$ cat src/rtl/fc_bus_arb.sv
// Address-port arbiter for the FC unit: grants read or write controller access to the
// shared bus address lines, tracks outstanding read bursts and serialises write bursts.
module fc_bus_arb #(
  parameter int ADDR_W     = 28,
  parameter int LEN_W      = 4,
  parameter int ID_W       = 4,
  parameter int MAX_RD_OUT = 4,
  localparam int CNT_W     = $clog2(MAX_RD_OUT + 1)
) (
  input  logic              clk,
  input  logic              rst_n,
  input  logic              rd_req_valid,
  output logic              rd_req_ready,
  input  logic [ADDR_W-1:0] rd_req_addr,
  input  logic [LEN_W-1:0]  rd_req_len,
  input  logic [ID_W-1:0]   rd_req_id,
  input  logic              rd_req_ap,
  input  logic              wr_req_valid,
  output logic              wr_req_ready,
  input  logic [ADDR_W-1:0] wr_req_addr,
  input  logic [LEN_W-1:0]  wr_req_len,
  input  logic [ID_W-1:0]   wr_req_id,
  input  logic              wr_req_ap,
  output logic [ADDR_W-1:0] bus_addr,
  output logic [LEN_W-1:0]  bus_len,
  output logic [ID_W-1:0]   bus_id,
  output logic              bus_ap,
  output logic              bus_arvalid,
  input  logic              bus_arready,
  output logic              bus_awvalid,
  input  logic              bus_awready,
  input  logic              bus_wready,
  input  logic              bus_wlast,
  input  logic [ID_W-1:0]   bus_wid,
  input  logic              bus_rvalid,
  input  logic              bus_rlast,
  output logic [CNT_W-1:0]  rd_outstanding,
  output logic              err_sticky
);

  typedef enum logic [1:0] {IDLE, RD_ADDR, WR_ADDR, WR_DATA} state_t;

  state_t     state, state_next;
  logic       last_wr;          // 1 when the most recent grant went to the write side
  logic       rd_ok, wr_ok;
  logic       grant_rd, grant_wr;
  logic       wid_err;
  logic       rd_inc, rd_dec, rd_underflow;

  assign rd_ok = rd_req_valid && (rd_outstanding < CNT_W'(MAX_RD_OUT));
  assign wr_ok = wr_req_valid;

  always_comb begin
    state_next = state;
    grant_rd   = 1'b0;
    grant_wr   = 1'b0;
    wid_err    = 1'b0;
    case (state)
      IDLE: begin
        if (rd_ok && wr_ok) begin
          grant_rd = last_wr;
          grant_wr = !last_wr;
        end else begin
          grant_rd = rd_ok;
          grant_wr = wr_ok;
        end
        if (grant_rd)      state_next = RD_ADDR;
        else if (grant_wr) state_next = WR_ADDR;
      end
      RD_ADDR: if (bus_arready) state_next = IDLE;
      WR_ADDR: if (bus_awready) state_next = WR_DATA;
      WR_DATA: begin
        // A last beat tagged with a foreign id cannot close our burst
        if (bus_wready && bus_wlast) begin
          if (bus_wid == bus_id) state_next = IDLE;
          else                   wid_err    = 1'b1;
        end
      end
      default: state_next = IDLE;
    endcase
  end

  assign rd_req_ready = grant_rd;
  assign wr_req_ready = grant_wr;
  assign bus_arvalid  = (state == RD_ADDR);
  assign bus_awvalid  = (state == WR_ADDR);

  assign rd_inc       = (state == RD_ADDR) && bus_arready;
  assign rd_dec       = bus_rvalid && bus_rlast;
  assign rd_underflow = rd_dec && !rd_inc && (rd_outstanding == '0);

  always_ff @(posedge clk or negedge rst_n) begin
    if (!rst_n) begin
      state   <= IDLE;
      last_wr <= 1'b1;
    end else begin
      state <= state_next;
      if (grant_rd)      last_wr <= 1'b0;
      else if (grant_wr) last_wr <= 1'b1;
    end
  end

  always_ff @(posedge clk or negedge rst_n) begin
    if (!rst_n) begin
      bus_addr <= '0;
      bus_len  <= '0;
      bus_id   <= '0;
      bus_ap   <= 1'b0;
    end else if (grant_rd) begin
      bus_addr <= rd_req_addr;
      bus_len  <= rd_req_len;
      bus_id   <= rd_req_id;
      bus_ap   <= rd_req_ap;
    end else if (grant_wr) begin
      bus_addr <= wr_req_addr;
      bus_len  <= wr_req_len;
      bus_id   <= wr_req_id;
      bus_ap   <= wr_req_ap;
    end
  end

  // Simultaneous accept and completion cancel out; an orphan rlast leaves the count at zero
  always_ff @(posedge clk or negedge rst_n) begin
    if (!rst_n) begin
      rd_outstanding <= '0;
      err_sticky     <= 1'b0;
    end else begin
      if (rd_inc && !rd_dec)
        rd_outstanding <= rd_outstanding + CNT_W'(1);
      else if (rd_dec && !rd_inc && (rd_outstanding != '0))
        rd_outstanding <= rd_outstanding - CNT_W'(1);
      if (wid_err || rd_underflow)
        err_sticky <= 1'b1;
    end
  end

endmodule

$ cat config.mk
export PLATFORM = ihp-sg13g2
export DESIGN_NAME = fc_bus_arb
export DESIGN_NICKNAME = d
export VERILOG_FILES = /design/src/rtl/fc_bus_arb.sv
export SDC_FILE = /design/constraint.sdc
export NUM_CORES = 1
export LEC_CHECK = 0
export BUFFER_PORTS_ARGS = -buffer_cell sg13g2_buf_4
export CAP_MARGIN = 20
export CORE_MARGIN = 24
export CORE_UTILIZATION = 52
export DETAILED_ROUTE_END_ITERATION = 16
export GPL_ROUTABILITY_DRIVEN = 1
export PLACE_DENSITY = 0.87
export SYNTH_ARGS = -nofsm -noshare
export SYNTH_HDL_FRONTEND = slang
export SYNTH_SLANG_ARGS = --single-unit
$ cat constraint.sdc
create_clock -name clk -period 1.47 [get_ports clk]
set_input_delay 0.0735 -clock clk [delete_from_list [all_inputs] [get_ports clk]]
set_output_delay 0.0735 -clock clk [all_outputs]
set_load 0.01 [all_outputs]
Word-level counts from Yosys, hierarchy flattened
Index checks and enable logic that the tools add are counted.
Storage, ports and cells
  word-level logic and storage cells: 67
  input port bits: 88
  register bits: 44
  output and inout bits: 45
Operators by class
  eq/ne operators: 9
  order comparisons: 1
  $add $sub $neg: 2
  reductions and logical operators: 19
  multiplexer cells: 28
Operators by type and width (number)
  two-way mux 28 bit: 2
  two-way mux 4 bit: 4
  two-way mux 1 bit: 13
  two-way mux 2 bit: 6
  logical AND 1 bit: 9
  case mux 2 bit (4 select lines): 1
  two-way mux 3 bit: 2
  AND reduction 5 bit: 1
  == test 2 bit (second input constant): 2
  == test 4 bit: 1
  != test 2 x 1 -> 1 bit (second input constant): 2
  != test 2 bit (second input constant): 2
  nonzero test 2 bit: 2
  adder 3 x 1 -> 3 bit (second input constant): 1
  logical NOT 1 bit: 3
  logical NOT 3 bit: 1
  < comparator 3 bit (second input constant): 1
  != test 3 bit (second input constant): 1
  nonzero test 3 bit: 1
  subtractor 3 x 1 -> 3 bit (second input constant): 1
  == test 2 x 1 -> 1 bit (second input constant): 1
  logical NOT 2 bit: 1
  logical OR 1 bit: 1

Logic depth before layout (Yosys ltp)
  depth in word-level cells: 8
  gate-level depth with buffers: 7
  gate-level depth less buffers: 4

Worst setup path before layout
No wires, ideal clock.
  path kind: register -> register
  from: reg rd_outstanding[2]
  to: reg bus_addr[0]
  setup slack: 439 ps
  buffers on the path: 2
  library setup time: 128 ps
  clock period less this slack: 1031 ps
  data arrival time: 903 ps
  data required time: 1342 ps
  stages on the path, launching flop included: 7
  cell sequence: dfrbpq_1 -> nand2b_1 -> nor2_1 -> buf_2 -> buf_1 -> o21ai_1 -> a22oi_1
On the way
  cells in the longest elaborated chain, start to end: 7
  elaborated cells on any way between the ends: 11
  classes of those cells: order compare: 1; mux: 7; reduce/logical: 3
RTL lines
  from (decl): line 37  | output logic [CNT_W-1:0] rd_outstanding,
  from (signal assigned): line 129  | rd_outstanding <= rd_outstanding + CNT_W'(1);
  from (signal assigned): line 131  | rd_outstanding <= rd_outstanding - CNT_W'(1);
  < comparator 3 bit (*): line 50  | assign rd_ok = rd_req_valid && (rd_outstanding < CNT_W'(MAX_RD_OUT));
  logical AND 1 bit (*): line 50
  logical AND 1 bit: line 60  | if (rd_ok && wr_ok) begin
  two-way mux 1 bit: line 60
  two-way mux 1 bit (2 in series): line 58  | case (state)
  two-way mux 28 bit or nonzero test 2 bit (tied branches)
  to (signal assigned): line 110  | bus_addr <= rd_req_addr;
  to (signal assigned): line 115  | bus_addr <= wr_req_addr;
  to (decl): line 24  | output logic [ADDR_W-1:0] bus_addr,
Every way passes the cells marked *; elsewhere a longest branch is shown, timed or not. The select of a mux whose other input is x is not followed.
A chain may end at the register's enable or synchronous reset.

Final worst setup path
  from: reg state[0]
  to: out wr_req_ready
On the way
  cells in the longest elaborated chain, start to end: 2
RTL lines
  from (decl): line 43  | state_t state, state_next;
  from (signal assigned): line 97  | state <= state_next;
  logical NOT 2 bit: line 58
  two-way mux 1 bit: line 58
  to (decl): line 19  | output logic wr_req_ready,
Every way passes these cells.

==> results_dict.tcl <==
set metrics [dict create \
    max_freq_ghz 0.7657 \
    synth_most_common_cell "dfrbpq_1" \
    critPathCaptureType "primary output" \
    wl_metal2_mm 7.814 \
    crit_top_cell "nor2_1" \
    cts_tree "done" \
    tap_cells 0 \
    maxSlewViolCount 0 \
    ys_top_cells_by_count "dfrbpq_1, a21oi_1, o21ai_1" \
    finalSetupTns_ps 0 \
    htreeDepth 3 \
    cts.clk_slew.worst_paths_ps 50 \
    syn-cell-area_um2 4630 \
    hp-class "in -> reg" \
    fanout_violations 0 \
    core_area_um2 8535 \
    r2r-start "rd_outstanding[2]" \
    design_area_um2 7103 \
    postCtsHoldBufs 1 \
    cts_sinks 44 \
    p_leak_uw 0.1557 \
    syn_inst 309 \
    yosysTopAreaCellShare_pct 46.57 \
    clk_latency_ps 230 \
    portBuffers 132 \
    fillers 331 \
    fp.dieW_um 142.4 \
    crit_type "reg -> out" \
    pin_count 133 \
    critPathMaxStageDelay_ps 240 \
    peakVddDrop_v 0.007535 \
    synth_ff_type "dfrbpq_1" \
    holdWs_ps 13.69 \
    hold_viol 0 \
    grt_max_degree 9 \
    antenna_found_initial 0 \
    min_to "bus_addr[16]" \
    grt_usage_pct 9.179 \
    cp.arrival_ps 1230 \
    crit_family "simple AND/OR/NAND/NOR gates" \
    start_util_pct 54.25 \
    tightestPinTransition_ps 332.4 \
    syn_to_final_growth_pct 53.41 \
    layout-drive-gt1-share_pct 30.22 \
    gp_congestion 0.5480 \
    p_per_area_nw_per_um2 682.8 \
    dr_wl_metal3_mm 5.848 \
    ys_types 21 \
    rows 24 \
    holdPathStages 3 \
    grt_pass1_vias 2860 \
    rsz0062_at_grt "false" \
    slew_headroom_pct 86.74 \
    synth_area_leader_cell "dfrbpq_1" \
    vias_per_cell 6.065 \
    cts_buffers 9 \
    synth_nets 397 \
    overflow 0 \
    path_max_fanout 8 \
    grt_pass1_wl_mm 20.20 \
    dp_hpwl_mm 11.67 \
    dieHeight_um 142.4 \
    skew_ps 5.347 \
    wire_per_inst_um 29.09 \
    routed_wl_mm 14.34 \
    finalCriticalPeriod_ps 1306 \
    drcViolationCount 0 \
    antenna_left 0 \
    finalSetupViolCount 0 \
    first_pass_iters 5 \
    avgSynthCellArea_um2 14.98 \
    pre_cts_slack_ps 238.7 \
    crit_path_top_delay_cell "nand2_1" \
    placed_area_um2 6722 \
    required_ps 1400 \
    timing.final.ws_setup_ps 164.1 \
    netlist_top_cells_area "dfrbpq_1, and3_1, a22oi_1" \
    drt_iter0_drc 256 \
    vias 2990 \
    ys_warn_count 1 \
    dp.cells 466 \
    path_buf_inv 2 \
    post_layout_nonfiller_instances 493 \
    fin_crit_sh_pct 88.84 \
    r2r_slack_ps 190 \
    antenna_cells 0 \
    cts-root-buf "buf_4" \
    dr_wl_metal4_um 679 \
    regToRegEndpoint "bus_addr[25]" \
    ys_ff_latch 44 \
    post_cts_resized 0 \
    dieArea_um2 20270 \
    status "complete, no violations" \
    nNetsFinal 579 \
    cts_setup_buffers 0 \
    startpoint_type "flop" \
    clock_path_buffers 2 \
    ys_seq_area_share_pct 46.57 \
    crit_chain "nor2_1 > nand2_1 > buf_1 > nor2_1 > buf_4" \
    hold_start "rd_req_addr[16]" \
    maxCapViolCount 0 \
    r2r_cells 7 \
]
[power by group]
part / internal [uW] / switching, uW
clock network: 233 / 278
registers: 2370 / 254
logic: 940 / 771
total: 3550 / 1300
[cells by family (layout without fill, tap and decap cells)]
family / count (synthesis) / in the layout / share of synthesized area, %
and+or+nand+nor: 68 / 68 / 16.38
AOI/OAI and AO/OA: 124 / 124 / 26.00
buffers and inverters: 69 / 253 / 9.799
xor gates and xnor gates: 4 / 4 / 1.254
DFF: 44 / 44 / 46.57
[worst min-delay path, stage by stage]
cell     delay, ps
buf_4           60
inv_1           30
a22oi_1         50
[state kept, by name, summed over array words and instances, names as in the netlist]
| name | flops |
|---|---|
| bus_ap | 1 |
| bus_addr | 28 |
| last_wr | 1 |
| err_sticky | 1 |
| state | 2 |
| bus_len | 4 |
| bus_id | 4 |
| rd_outstanding | 3 |
[worst max path at each step]
stage | slack (ps) | cells past startpoint | to | from
floorplan | 440 | 6 | bus_addr[0] | rd_outstanding[2]
detailed placement | 240 | 7 | bus_addr[25] | rd_outstanding[2]
global route | 20 | 5 | wr_req_ready | state[0]
finish | 160 | 5 | wr_req_ready | state[0]
global placement | 280 | 6 | bus_addr[16] | rd_outstanding[2]
CTS | 150 | 5 | wr_req_ready | state[0]
[per-stage QoR]
stage	total power [uW]	util, %
6_report	4850	83.23
5_1_grt	5098	83.23
4_1_cts	4850	80.74
3_5_place_dp	4343	78.76
3_3_place_gp	4273	78.76
2_1_floorplan	3248	-
[layout by cell type (no fill, tap or decap), types with 6 or more instances in the layout]
cell	count
a21oi_1	42
a22oi_1	39
and3_1	39
buf_1	48
buf_2	6
buf_4	142
dfrbpq_1	44
dlygate4sd3_1	14
inv_1	43
nor2_1	7
o21ai_1	41
[final cells by class]
type	count	area (um2)	area share, %
multi-input combinational	196	2021	28.45
timing repair buffer	201	2562	36.07
clock inverter	4	21.77	0.3065
inverter	39	212.3	2.989
clock buffer	9	130.6	1.839
sequential	44	2156	30.34
[metal layers]
metal | global-route usage [%] | part of all wire [%] | vias to the layer above
Metal3 | 13.24 | 41 | 119
Metal2 | 24.77 | 54 | 1384
Metal1 | - | - | 1487
Metal4 | 0.09242 | 4.7 | 0
Metal5 | 0 | 0 | -
Note: power is estimated with default switching activity, not from simulation.
